`src/rtl/alu_issue_if.sv`:
```
// Handshake and operand bundle between ID, the ALU issue stage and the ALU.
// The master drives the instruction side and consumes the result side; the slave is the stage.
// Parameterised on DATA_MSB so operand buses track the stage width.
interface alu_issue_if #(
  parameter int DATA_MSB = 63
);
  // ID -> stage
  logic                in_valid;
  logic                in_ready;
  logic [1:0]          alu_op;
  logic [2:0]          funct3;
  logic                funct7_b5;
  logic                alu_src;
  logic [DATA_MSB:0]   rs1_data;
  logic [DATA_MSB:0]   rs2_data;
  logic [DATA_MSB:0]   imm;
  logic                flush;

  // stage -> ALU / EX
  logic                out_valid;
  logic                out_ready;
  logic [DATA_MSB:0]   data1;
  logic [DATA_MSB:0]   data2;
  logic [3:0]          alu_select;
  logic                illegal;

  modport master (
    output in_valid, alu_op, funct3, funct7_b5, alu_src,
           rs1_data, rs2_data, imm, flush, out_ready,
    input  in_ready, out_valid, data1, data2, alu_select, illegal
  );

  modport slave (
    input  in_valid, alu_op, funct3, funct7_b5, alu_src,
           rs1_data, rs2_data, imm, flush, out_ready,
    output in_ready, out_valid, data1, data2, alu_select, illegal
  );
endinterface

```
`src/rtl/alu_issue_stage.sv`:
```
// Execute-issue stage: decodes ALUOp/funct into the ALU select code and muxes operand 2.
// Latency: one cycle from accept to out_valid; full throughput when out_ready stays high.
// Backpressure: holds outputs bit-stable while out_valid && !out_ready; flush wins over everything.
// Optional: define ALU_ISSUE_ERR_CNT_EN to add a saturating err_count of accepted illegal encodings.
module alu_issue_stage #(
  parameter int DATA_MSB = 63
) (
  input  logic        clk,
  input  logic        rst_n,
  alu_issue_if.slave  bus
`ifdef ALU_ISSUE_ERR_CNT_EN
  ,
  output logic [15:0] err_count
`endif
);

  logic              out_valid_q;
  logic [DATA_MSB:0] data1_q;
  logic [DATA_MSB:0] data2_q;
  logic [3:0]        alu_select_q;
  logic              illegal_q;

  logic              in_ready_c;
  logic              accept;
  logic [3:0]        dec_sel;
  logic              dec_illegal;
  logic [DATA_MSB:0] op2_sel;

  // Ready depends only on the held slot and flush, never on in_valid.
  assign in_ready_c = !bus.flush && (!out_valid_q || bus.out_ready);
  assign accept     = bus.in_valid && in_ready_c;
  assign op2_sel    = bus.alu_src ? bus.imm : bus.rs2_data;

  // Map ALUOp plus funct fields onto the ALU select code; unknown R-type encodings fall back to add.
  always_comb begin
    dec_sel     = 4'b0010;
    dec_illegal = 1'b0;
    case (bus.alu_op)
      2'b00: dec_sel = 4'b0010;
      2'b01: dec_sel = 4'b0110;
      2'b11: dec_sel = 4'b0111;
      default: begin
        case ({bus.funct3, bus.funct7_b5})
          4'b000_0: dec_sel = 4'b0010;
          4'b000_1: dec_sel = 4'b0110;
          4'b111_0: dec_sel = 4'b0000;
          4'b110_0: dec_sel = 4'b0001;
          4'b100_1: dec_sel = 4'b1100;
          default: begin
            dec_sel     = 4'b0010;
            dec_illegal = 1'b1;
          end
        endcase
      end
    endcase
  end

  // Valid/illegal flags: flush kills, accept loads, a lone drain empties the slot.
  always_ff @(posedge clk or negedge rst_n) begin
    if (!rst_n) begin
      out_valid_q <= 1'b0;
      illegal_q   <= 1'b0;
    end else if (bus.flush) begin
      out_valid_q <= 1'b0;
      illegal_q   <= 1'b0;
    end else if (accept) begin
      out_valid_q <= 1'b1;
      illegal_q   <= dec_illegal;
    end else if (out_valid_q && bus.out_ready) begin
      out_valid_q <= 1'b0;
      illegal_q   <= 1'b0;
    end
  end

  // Operand and select registers only change on accept; they hold through drain, stall and flush.
  always_ff @(posedge clk or negedge rst_n) begin
    if (!rst_n) begin
      data1_q      <= '0;
      data2_q      <= '0;
      alu_select_q <= 4'b0000;
    end else if (accept) begin
      data1_q      <= bus.rs1_data;
      data2_q      <= op2_sel;
      alu_select_q <= dec_sel;
    end
  end

`ifdef ALU_ISSUE_ERR_CNT_EN
  // Count accepted illegal encodings, sticking at all-ones.
  always_ff @(posedge clk or negedge rst_n) begin
    if (!rst_n) begin
      err_count <= 16'h0000;
    end else if (accept && dec_illegal && (err_count != 16'hFFFF)) begin
      err_count <= err_count + 16'h0001;
    end
  end
`endif

  assign bus.in_ready   = in_ready_c;
  assign bus.out_valid  = out_valid_q;
  assign bus.data1      = data1_q;
  assign bus.data2      = data2_q;
  assign bus.alu_select = alu_select_q;
  assign bus.illegal    = illegal_q;

endmodule
```
`src/flat_wrapper.sv`:
```
// flat-port wrapper written by rule: the top's interface ports become plain ports
module alu_issue_stage_flat 
#(
  parameter int DATA_MSB = 63
)
  (clk, rst_n, bus_in_valid, bus_alu_op, bus_funct3, bus_funct7_b5, bus_alu_src, bus_rs1_data, bus_rs2_data, bus_imm, bus_flush, bus_out_ready, bus_in_ready, bus_out_valid, bus_data1, bus_data2, bus_alu_select, bus_illegal);
  alu_issue_if #(.DATA_MSB(DATA_MSB)) bus_i ();
  input  logic clk;
  input  logic rst_n;
  input wire logic [$bits(bus_i.in_valid)-1:0] bus_in_valid;
  input wire logic [$bits(bus_i.alu_op)-1:0] bus_alu_op;
  input wire logic [$bits(bus_i.funct3)-1:0] bus_funct3;
  input wire logic [$bits(bus_i.funct7_b5)-1:0] bus_funct7_b5;
  input wire logic [$bits(bus_i.alu_src)-1:0] bus_alu_src;
  input wire logic [$bits(bus_i.rs1_data)-1:0] bus_rs1_data;
  input wire logic [$bits(bus_i.rs2_data)-1:0] bus_rs2_data;
  input wire logic [$bits(bus_i.imm)-1:0] bus_imm;
  input wire logic [$bits(bus_i.flush)-1:0] bus_flush;
  input wire logic [$bits(bus_i.out_ready)-1:0] bus_out_ready;
  output wire logic [$bits(bus_i.in_ready)-1:0] bus_in_ready;
  output wire logic [$bits(bus_i.out_valid)-1:0] bus_out_valid;
  output wire logic [$bits(bus_i.data1)-1:0] bus_data1;
  output wire logic [$bits(bus_i.data2)-1:0] bus_data2;
  output wire logic [$bits(bus_i.alu_select)-1:0] bus_alu_select;
  output wire logic [$bits(bus_i.illegal)-1:0] bus_illegal;
  assign bus_i.in_valid = bus_in_valid;
  assign bus_i.alu_op = bus_alu_op;
  assign bus_i.funct3 = bus_funct3;
  assign bus_i.funct7_b5 = bus_funct7_b5;
  assign bus_i.alu_src = bus_alu_src;
  assign bus_i.rs1_data = bus_rs1_data;
  assign bus_i.rs2_data = bus_rs2_data;
  assign bus_i.imm = bus_imm;
  assign bus_i.flush = bus_flush;
  assign bus_i.out_ready = bus_out_ready;
  assign bus_in_ready = bus_i.in_ready;
  assign bus_out_valid = bus_i.out_valid;
  assign bus_data1 = bus_i.data1;
  assign bus_data2 = bus_i.data2;
  assign bus_alu_select = bus_i.alu_select;
  assign bus_illegal = bus_i.illegal;
  alu_issue_stage #(.DATA_MSB(DATA_MSB)) u_core (.clk(clk), .rst_n(rst_n), .bus(bus_i));
endmodule
```
`config.mk`:
```
export PLATFORM = ihp-sg13g2
export DESIGN_NAME = alu_issue_stage_flat
export DESIGN_NICKNAME = d
export VERILOG_FILES = /design/src/rtl/alu_issue_if.sv /design/src/rtl/alu_issue_stage.sv /design/src/flat_wrapper.sv
export SDC_FILE = /design/constraint.sdc
export NUM_CORES = 1
export LEC_CHECK = 0
export BUFFER_PORTS_ARGS = -buffer_cell sg13g2_buf_2
export CAP_MARGIN = 20
export CELL_PAD_IN_SITES_DETAIL_PLACEMENT = 0
export CELL_PAD_IN_SITES_GLOBAL_PLACEMENT = 1
export CORE_ASPECT_RATIO = 1.25
export CORE_MARGIN = 24
export CORE_UTILIZATION = 42
export CTS_BUF_LIST = sg13g2_buf_8
export DETAILED_ROUTE_END_ITERATION = 10
export PLACE_DENSITY = 0.88
export SYNTH_ARGS = -nofsm -noshare
export SYNTH_HDL_FRONTEND = slang
export SYNTH_SLANG_ARGS = --single-unit
```
`constraint.sdc`:
```
create_clock -name clk -period 2.9 [get_ports clk]
set_input_delay 0.87 -clock clk [delete_from_list [all_inputs] [get_ports clk]]
set_output_delay 0.87 -clock clk [all_outputs]
set_load 0.02 [all_outputs]
```
==> results_dict.tcl, run 1 <==
set metrics [dict create \
    synthCells 383 \
    worstPathArrival_ns 1.23 \
    dr_wl_metal3_um 12560 \
    clock_sinks 134 \
    syn2layout_area_growth_pct 36.25 \
    synth_seq_cells 134 \
    hold_buffers 0 \
    drive_gt1_share_pct 48.58 \
    pwr-share-comb_pct 16.1 \
    r2r_setup_slack_ns 1.53 \
    viasPerCell 5.487 \
    die-height_um 229.3 \
    final_nets 1009 \
    clkPwrFrac_pct 31.8 \
    ir_drop_v 0.007441 \
    whs_ns 0.2999 \
    grt_pass1_vias 5062 \
    initial_core_util_pct 42.88 \
    synthTopCellsByCount "mux2_1 (194), dfrbpq_1 (134), buf_16 (11)" \
    internal_power_uw 4577 \
    syn_area_per_cell_um2 28.83 \
    grt-ovfl-total 0 \
    clk_pin_slew_worst_paths_ns 0.02 \
    finalCritPeriodShare_pct 72.31 \
    fin_skew_ns 0.003699 \
    gp_congestion 0.5996 \
    cp-start-kind "input pin" \
    fillers 1281 \
    grt.total_usage_pct 8.739 \
    worst_pin_slew_ns 0.2378 \
    regToRegEndpoint "u_core.bus.data2[39]" \
    cap_violations 0 \
    die-area_mm2 0.04426 \
    nWellTaps 0 \
    sequentialPowerShare_pct 52.1 \
    multi_input_area_mm2 0.003796 \
    synth.most_common_cell "mux2_1" \
    clockBufferDepth 3 \
    synth.distinct_cells 20 \
    routed_wl_um 29800 \
    hpwl_um 25290 \
    cp-end-kind "output pin" \
    cts-resized-gates 0 \
    wl_metal2_um 16700 \
    synth_area_leaders "dfrbpq_1 (59%), mux2_1 (32%), buf_16 (4.5%)" \
    pin_count 339 \
    failed_checks "max-fanout violations" \
    status "complete, but fails checks" \
    wl_per_cell_um 36.84 \
    crit_type "input pin to output pin" \
    worstRegToRegCells 6 \
    leakage_uw 0.8024 \
    synthesis.area_mm2 0.01104 \
    grt_antenna_before_repair 0 \
    clock.fmax_mhz 476.9 \
    synth_top_area_cell "dfrbpq_1" \
    io_buffers 338 \
    insertedDiodeCount 0 \
    rsz0062_at_grt "no" \
    drv_fanout 1 \
    power_switching_share_pct 20.20 \
    cp-startpoint "bus_out_ready" \
    finalSetupViolations 0 \
    ys_seq_area_share_pct 59.45 \
    synth_top_area_share_pct 59.45 \
    num_vias 4439 \
    syn_nets 587 \
    grt_pass1_wl_um 41800 \
    tritoncts "built" \
    hp-class "flip-flop to flip-flop" \
    finalMaxSlewViolations 0 \
    die_width_um 193.0 \
    maxSlewHeadroom_pct 90.52 \
    worstSetupEndpoint "bus_in_ready" \
    fin_setup_tns_ns 0 \
    cts_setup_buffers 0 \
    ys_warn_count 1 \
    drt-pass1-iter-count 4 \
    drtIter0Drc 190 \
    clock-root-buffer "buf_8" \
    hold_violations 0 \
    crit_fanout 5 \
    htreeDepth 5 \
    r2r_start "u_core.bus.out_valid" \
    clk_latency_ns 0.29 \
    drc 0 \
    switchingPower_uw 1159 \
    synth_top_flop_cell "dfrbpq_1" \
    fp.coreArea_mm2 0.02575 \
    dr_wl_metal4_um 541 \
    ff_latch_area_mm2 0.006565 \
    grt_max_degree 17 \
    rows 47 \
    min_period_ns 2.097 \
    cts_buffers 49 \
    powerDensity_mw_per_mm2 381.3 \
    critical_path_required_ns 2.03 \
    ant_nets 0 \
]
==> sequential cells by signal, indices dropped and copies added (netlist names) <==
register,flops
u_core.bus.data1,64
u_core.bus.data2,64
u_core.bus.alu_select,4
u_core.bus.illegal,1
u_core.bus.out_valid,1
==> cell usage in the layout, fill, tap and decap left out, drive strengths merged, types with 2 or more instances in the layout <==
master  synthesis  final
o21ai           7      7
nor2b           5      5
nor3            2      2
nor2            3      3
nand2           2      2
a21oi           4      4
inv             2      8
nand2b          3      3
buf            23    443
dfrbpq        134    134
mux2          194    194
==> worst min path at each step <==
stage                                   startpoint                  endpoint  slack [ns]  cells after the start
after detailed placement  u_core.bus.alu_select[0]  u_core.bus.alu_select[0]        0.29                      2
after global routing      u_core.bus.alu_select[0]  u_core.bus.alu_select[0]        0.32                      2
final                     u_core.bus.alu_select[0]  u_core.bus.alu_select[0]        0.30                      2
after CTS                 u_core.bus.alu_select[0]  u_core.bus.alu_select[0]        0.30                      2
after global placement    u_core.bus.alu_select[1]  u_core.bus.alu_select[1]        0.28                      2
after floorplan           u_core.bus.alu_select[1]  u_core.bus.alu_select[1]        0.32                      2
==> metrics by stage <==
step	area, um^2	worst slack (ns)	total power (uW)	utilization [%]	instances
after global routing	15050	0.7833	5936	58.42	809
after global placement	13850	0.8290	3914	53.78	753
after floorplan	11040	0.9657	3482	-	383
after CTS	15050	0.8025	5776	58.42	809
after detailed placement	13860	0.7035	3939	53.80	754
final	15050	0.8030	5737	58.42	809
==> layer usage <==
metal,global-route usage (%),vias up,part of all wire [%]
Metal5,0,-,0
Metal1,-,2341,-
Metal4,0.2329,0,1.8
Metal2,22.77,2049,56
Metal3,13.05,49,42
==> power by group through the flow <==
stage | logic, uW | clock network (uW) | registers [uW]
finish | 923 | 1820 | 2990
CTS | 935 | 1850 | 2990
global route | 983 | 1940 | 3020
detailed placement | 932 | 0 | 3010
global placement | 917 | 0 | 3000
floorplan | 316 | 0 | 3170
==> worst max-delay path, stage by stage <==
cell,delay (ns)
buf_2,0.07
nor2b_2,0.12
nor2_1,0.07
buf_2,0.11
==> layout make-up <==
cell class	count	share of cell area [%]
flip-flops and latches	134	43.63
multi-input cells	224	25.23
repair buffers	394	23.17
inverters	2	0.07236
clock inverters	6	0.2171
clock buffers	49	7.682
==> cells by family after synthesis <==
| group | synth area share (%) |
|---|---|
| AO/OA/AOI/OAI | 0.9037 |
| buffers and inverters | 6.178 |
| flip-flops | 59.45 |
| multiplexers | 31.88 |
| AND/OR/NAND/NOR | 1.594 |
No activity file was read; power rests on OpenSTA's default activity.
==> run 2, diff against run 1 <==
- CORE_UTILIZATION: 42 -> 39
- PLACE_DENSITY: 0.88 -> 0.83
- clock period: 2.9 -> 2 ns (I/O delays scaled with it)
==> results_dict.tcl, run 2 (same netlist as run 1, synthesis figures left out) <==
set metrics [dict create \
    status "complete, but fails checks" \
    failed_checks "max-fanout violations" \
    die-area_mm2 0.04687 \
    cp-end-kind "output pin" \
    tritoncts "built" \
    clock_sinks 134 \
    drtIter0Drc 238 \
    clock.fmax_mhz 655.4 \
    critical_path_required_ns 1.40 \
    ant_nets 0 \
    grt_pass1_wl_um 41520 \
    cp-start-kind "input pin" \
    worst_pin_slew_ns 0.2541 \
    drive_gt1_share_pct 50.43 \
    clockBufferDepth 3 \
    worst_slack_ns 0.4742 \
    die-height_um 236.1 \
    dr_wl_metal3_um 13760 \
    clk_latency_ns 0.30 \
    grt-ovfl-total 0 \
    clk_pin_slew_worst_paths_ns 0.02 \
    gp_congestion 0.6294 \
    finalCritPeriodShare_pct 76.29 \
    cts_setup_buffers 0 \
    wl_metal2_um 15510 \
    nWellTaps 0 \
    cts-resized-gates 0 \
    fp.coreArea_mm2 0.02783 \
    leakage_uw 0.9181 \
    hold_buffers 0 \
    io_buffers 338 \
    drt-pass1-iter-count 4 \
    finalSetupViolations 0 \
    num_vias 4498 \
    pin_count 339 \
    viasPerCell 5.519 \
    layout_commonest_cell "buf_2" \
    pre_cts_ws_ns 0.2396 \
    insertedDiodeCount 0 \
    hold_violations 0 \
    path_cells "buf_2 > nor2b_2 > nor2_1 > buf_2" \
    worstPathArrival_ns 0.93 \
    routed_wl_um 29600 \
    cp_common_cell "buf_2" \
    cts_buffers 49 \
    min_period_ns 1.526 \
    grt.total_usage_pct 8.214 \
    crit_fanout 5 \
    rsz0062_at_grt "no" \
    drc 0 \
    fin_area_mm2 0.01518 \
    hp-class "flip-flop to flip-flop" \
    die_width_um 198.5 \
    grt_max_degree 17 \
    place_area_mm2 0.01399 \
    topRoutingLayerUsed "Metal4" \
    finalMaxSlewViolations 0 \
    ir_drop_v 0.007633 \
    fin_skew_ns 0.007110 \
    layout_common_cells "buf_2 (355), mux2_1 (194), dfrbpq_1 (134), buf_8 (53), buf_1 (40)" \
    whs_ns 0.3051 \
    maxSlewHeadroom_pct 89.87 \
    syn2layout_area_growth_pct 37.46 \
    crit_type "input pin to output pin" \
    clock-root-buffer "buf_8" \
    grt_antenna_before_repair 0 \
    final_nets 1015 \
    htreeDepth 5 \
    wl_per_cell_um 36.31 \
    hpwl_um 25180 \
    initial_core_util_pct 39.68 \
    cpMaxStageDelayCell "nor2b_2" \
    max_stage_delay_ns 0.10 \
    dr_wl_metal4_um 328 \
    grt_pass1_vias 5075 \
    cap_violations 0 \
    powerDensity_mw_per_mm2 548.7 \
    final_core_util_pct 54.55 \
    drv_fanout 1 \
    rows 49 \
    fin_setup_tns_ns 0 \
]
## run 2: changes by cell type in the layout (fill, tap and decap cells not counted)
cell | before | now
buf_8 | 49 | 53
buf_1 | 52 | 40
buf_2 | 341 | 355
## run 2: path summary, 6_finish.rpt
check / start / endpoint / slack [ns] / cells after the start
max in group asynchronous: rst_n / u_core.bus.data2[12] / 0.90 / 3
min in group asynchronous: rst_n / u_core.bus.data1[46] / 0.59 / 1
max: bus_out_ready / bus_in_ready / 0.47 / 4
min reg2reg: u_core.bus.alu_select[1] / u_core.bus.alu_select[1] / 0.31 / 2
min: u_core.bus.alu_select[1] / u_core.bus.alu_select[1] / 0.31 / 2
max reg2reg: u_core.bus.out_valid / u_core.bus.data1[38] / 0.78 / 6
## run 2: area by class of cell
class / count / area (um^2)
Multi-Input combinational cell: 224 / 3796
Inverter: 2 / 10.89
Timing Repair Buffer: 400 / 3620
Sequential cell: 134 / 6565
Clock buffer: 49 / 1156
Fill cell: 1482 / 12650
Clock inverter: 6 / 32.66
## run 2: where the power goes
| part | switching [uW] | total, uW | internal, uW |
|---|---|---|---|
| Sequential | 157 | 4330 | 4170 |
| Clock | 856 | 2650 | 1800 |
| Combinational | 667 | 1350 | 681 |
| Total | 1680 | 8330 | 6650 |
## run 2: through the flow
| stage | power [uW] | instances |
|---|---|---|
| 5_1_grt | 8628 | 815 |
| 3_3_place_gp | 5687 | 760 |
| 4_1_cts | 8394 | 815 |
| 6_report | 8329 | 815 |
| 3_5_place_dp | 5719 | 760 |
| 2_1_floorplan | 5048 | 383 |
## run 2: layer usage
layer	vias up	global-route usage [%]
Metal5	-	0
Metal3	47	13.61
Metal2	2100	19.76
Metal1	2351	-
Metal4	0	0.1431
## run 2: worst max-delay path, delay by kind of cell
kind          cells  cell delay, ns
buf+inv           2            0.16
simple gates      2            0.16
==> run 3, diff against run 2 <==
- CORE_UTILIZATION: 39 -> 35
- PLACE_DENSITY: 0.83 -> 0.78
- clock period: 2 -> 1.3 ns (I/O delays scaled with it)
==> results_dict.tcl, run 3 (same netlist as run 1, synthesis figures left out) <==
set metrics [dict create \
    pin_count 339 \
    gp_congestion 0.6271 \
    finalSetupViolations 0 \
    crit_fanout 4 \
    insertedDiodeCount 0 \
    hpwl_um 25170 \
    sequentialPowerShare_pct 51.7 \
    grt.total_usage_pct 7.668 \
    clock-root-buffer "buf_8" \
    fin_setup_tns_ns 0 \
    viasPerCell 5.435 \
    fillers 1701 \
    layout_commonest_cell "buf_2" \
    finalMaxSlewViolations 0 \
    syn2layout_area_growth_pct 40.08 \
    leakage_uw 1.073 \
    wl_per_cell_um 36.35 \
    drive_gt1_share_pct 52.14 \
    drtIter0Drc 175 \
    critical_path_required_ns 0.91 \
    die-height_um 246.6 \
    internal_power_uw 10270 \
    hold_violations 0 \
    grt_antenna_before_repair 0 \
    hp-class "input pin to flip-flop" \
    min_period_ns 1.179 \
    whs_ns 0.2737 \
    worst_pin_slew_ns 0.2175 \
    layout_common_cells "buf_2 (352), mux2_1 (194), dfrbpq_1 (134), buf_8 (66), buf_1 (27)" \
    clock.fmax_mhz 848.5 \
    fin_area_mm2 0.01547 \
    worstPathArrival_ns 0.79 \
    die_width_um 206.9 \
    final_nets 1017 \
    drt-pass1-iter-count 4 \
    nWellTaps 0 \
    clkPwrFrac_pct 31.9 \
    clock_sinks 134 \
    num_vias 4440 \
    grt_pass1_wl_um 41950 \
    routed_wl_um 29700 \
    ir_drop_v 0.008590 \
    grt_pass1_vias 5196 \
    place_area_mm2 0.01427 \
    grt_max_degree 17 \
    ant_nets 0 \
    cp-end-kind "output pin" \
    finalCritPeriodShare_pct 90.65 \
    die-area_mm2 0.05101 \
    failed_checks "max-fanout violations" \
    tritoncts "built" \
    fp.coreArea_mm2 0.03054 \
    cts_buffers 49 \
    cap_violations 0 \
    clk_latency_ns 0.30 \
    drc 0 \
    clk_pin_slew_worst_paths_ns 0.03 \
    initial_core_util_pct 36.16 \
    io_buffers 338 \
    p_total_uw 12890 \
    clockBufferDepth 3 \
    rsz0062_at_grt "no" \
    htreeDepth 5 \
    fin_skew_ns 0.005888 \
    status "complete, but fails checks" \
    switchingPower_uw 2612 \
    maxSlewHeadroom_pct 91.32 \
    power_switching_share_pct 20.27 \
    cp-start-kind "flip-flop" \
    drv_fanout 1 \
    powerDensity_mw_per_mm2 833.2 \
    pwr-share-comb_pct 16.5 \
    crit_type "flip-flop to output pin" \
    rows 51 \
    grt-ovfl-total 0 \
]
## run 3: worst max-delay path, stage by stage, from the launching register on
cell	delay, ns
dfrbpq_1	0.21
nor2b_2	0.13
nor2_1	0.04
buf_2	0.10
## run 3: per-stage QoR
step | cells | util [%] | setup WS (ns)
3_5_place_dp | 761 | 46.73 | -0.03673
6_report | 817 | 50.65 | 0.1215
5_1_grt | 817 | 50.65 | 0.03943
3_3_place_gp | 759 | 46.68 | -0.01404
4_1_cts | 816 | 50.62 | 0.05501
2_1_floorplan | 383 | - | 0.1911
## run 3: repair_timing
action	in CTS	in global routing
setup buffers	1	1
resized for setup	0	0
hold buffers	0	0
setup endpoints to repair	1	1
## run 3: worst paths after layout
| kind | from | endpoint | slack, ns | cells after the start |
|---|---|---|---|---|
| worst max-delay path | u_core.bus.out_valid | bus_in_ready | 0.12 | 3 |
| worst min-delay path | bus_rs1_data[37] | u_core.bus.data1[37] | 0.27 | 2 |
| worst max register to register | u_core.bus.out_valid | u_core.bus.data2[6] | 0.13 | 8 |
| worst min register to register | u_core.bus.alu_select[1] | u_core.bus.alu_select[1] | 0.29 | 2 |
| max in group asynchronous | rst_n | u_core.bus.data1[41] | 0.30 | 4 |
| min in group asynchronous | rst_n | u_core.bus.data2[5] | 0.49 | 2 |
## run 3: final cells by class
class / instances / area, um^2 / share of cell area [%]
clock buffer: 49 / 1156 / 7.472
sequential: 134 / 6565 / 42.44
timing repair buffer: 402 / 3908 / 25.27
inverter: 2 / 10.89 / 0.07038
multi-input combinational: 224 / 3796 / 24.54
clock inverter: 6 / 32.66 / 0.2111
## run 3: layer usage
| metal | GRT usage [%] | vias to the layer above | routed length [um] | part of all wire (%) |
|---|---|---|---|---|
| Metal1 | - | 2363 | - | - |
| Metal2 | 18.12 | 2057 | 15410 | 52 |
| Metal3 | 12.88 | 20 | 14050 | 47 |
| Metal4 | 0.1279 | 0 | 236 | 0.79 |
| Metal5 | 0 | - | 0 | 0 |
## run 3: power by group through the flow
stage | clock network (uW) | registers [uW] | logic (uW)
2_1_floorplan | 0 | 7060 | 705
3_3_place_gp | 0 | 6690 | 2120
3_5_place_dp | 0 | 6700 | 2150
4_1_cts | 4160 | 6670 | 2150
5_1_grt | 4380 | 6730 | 2260
6_report | 4100 | 6660 | 2120
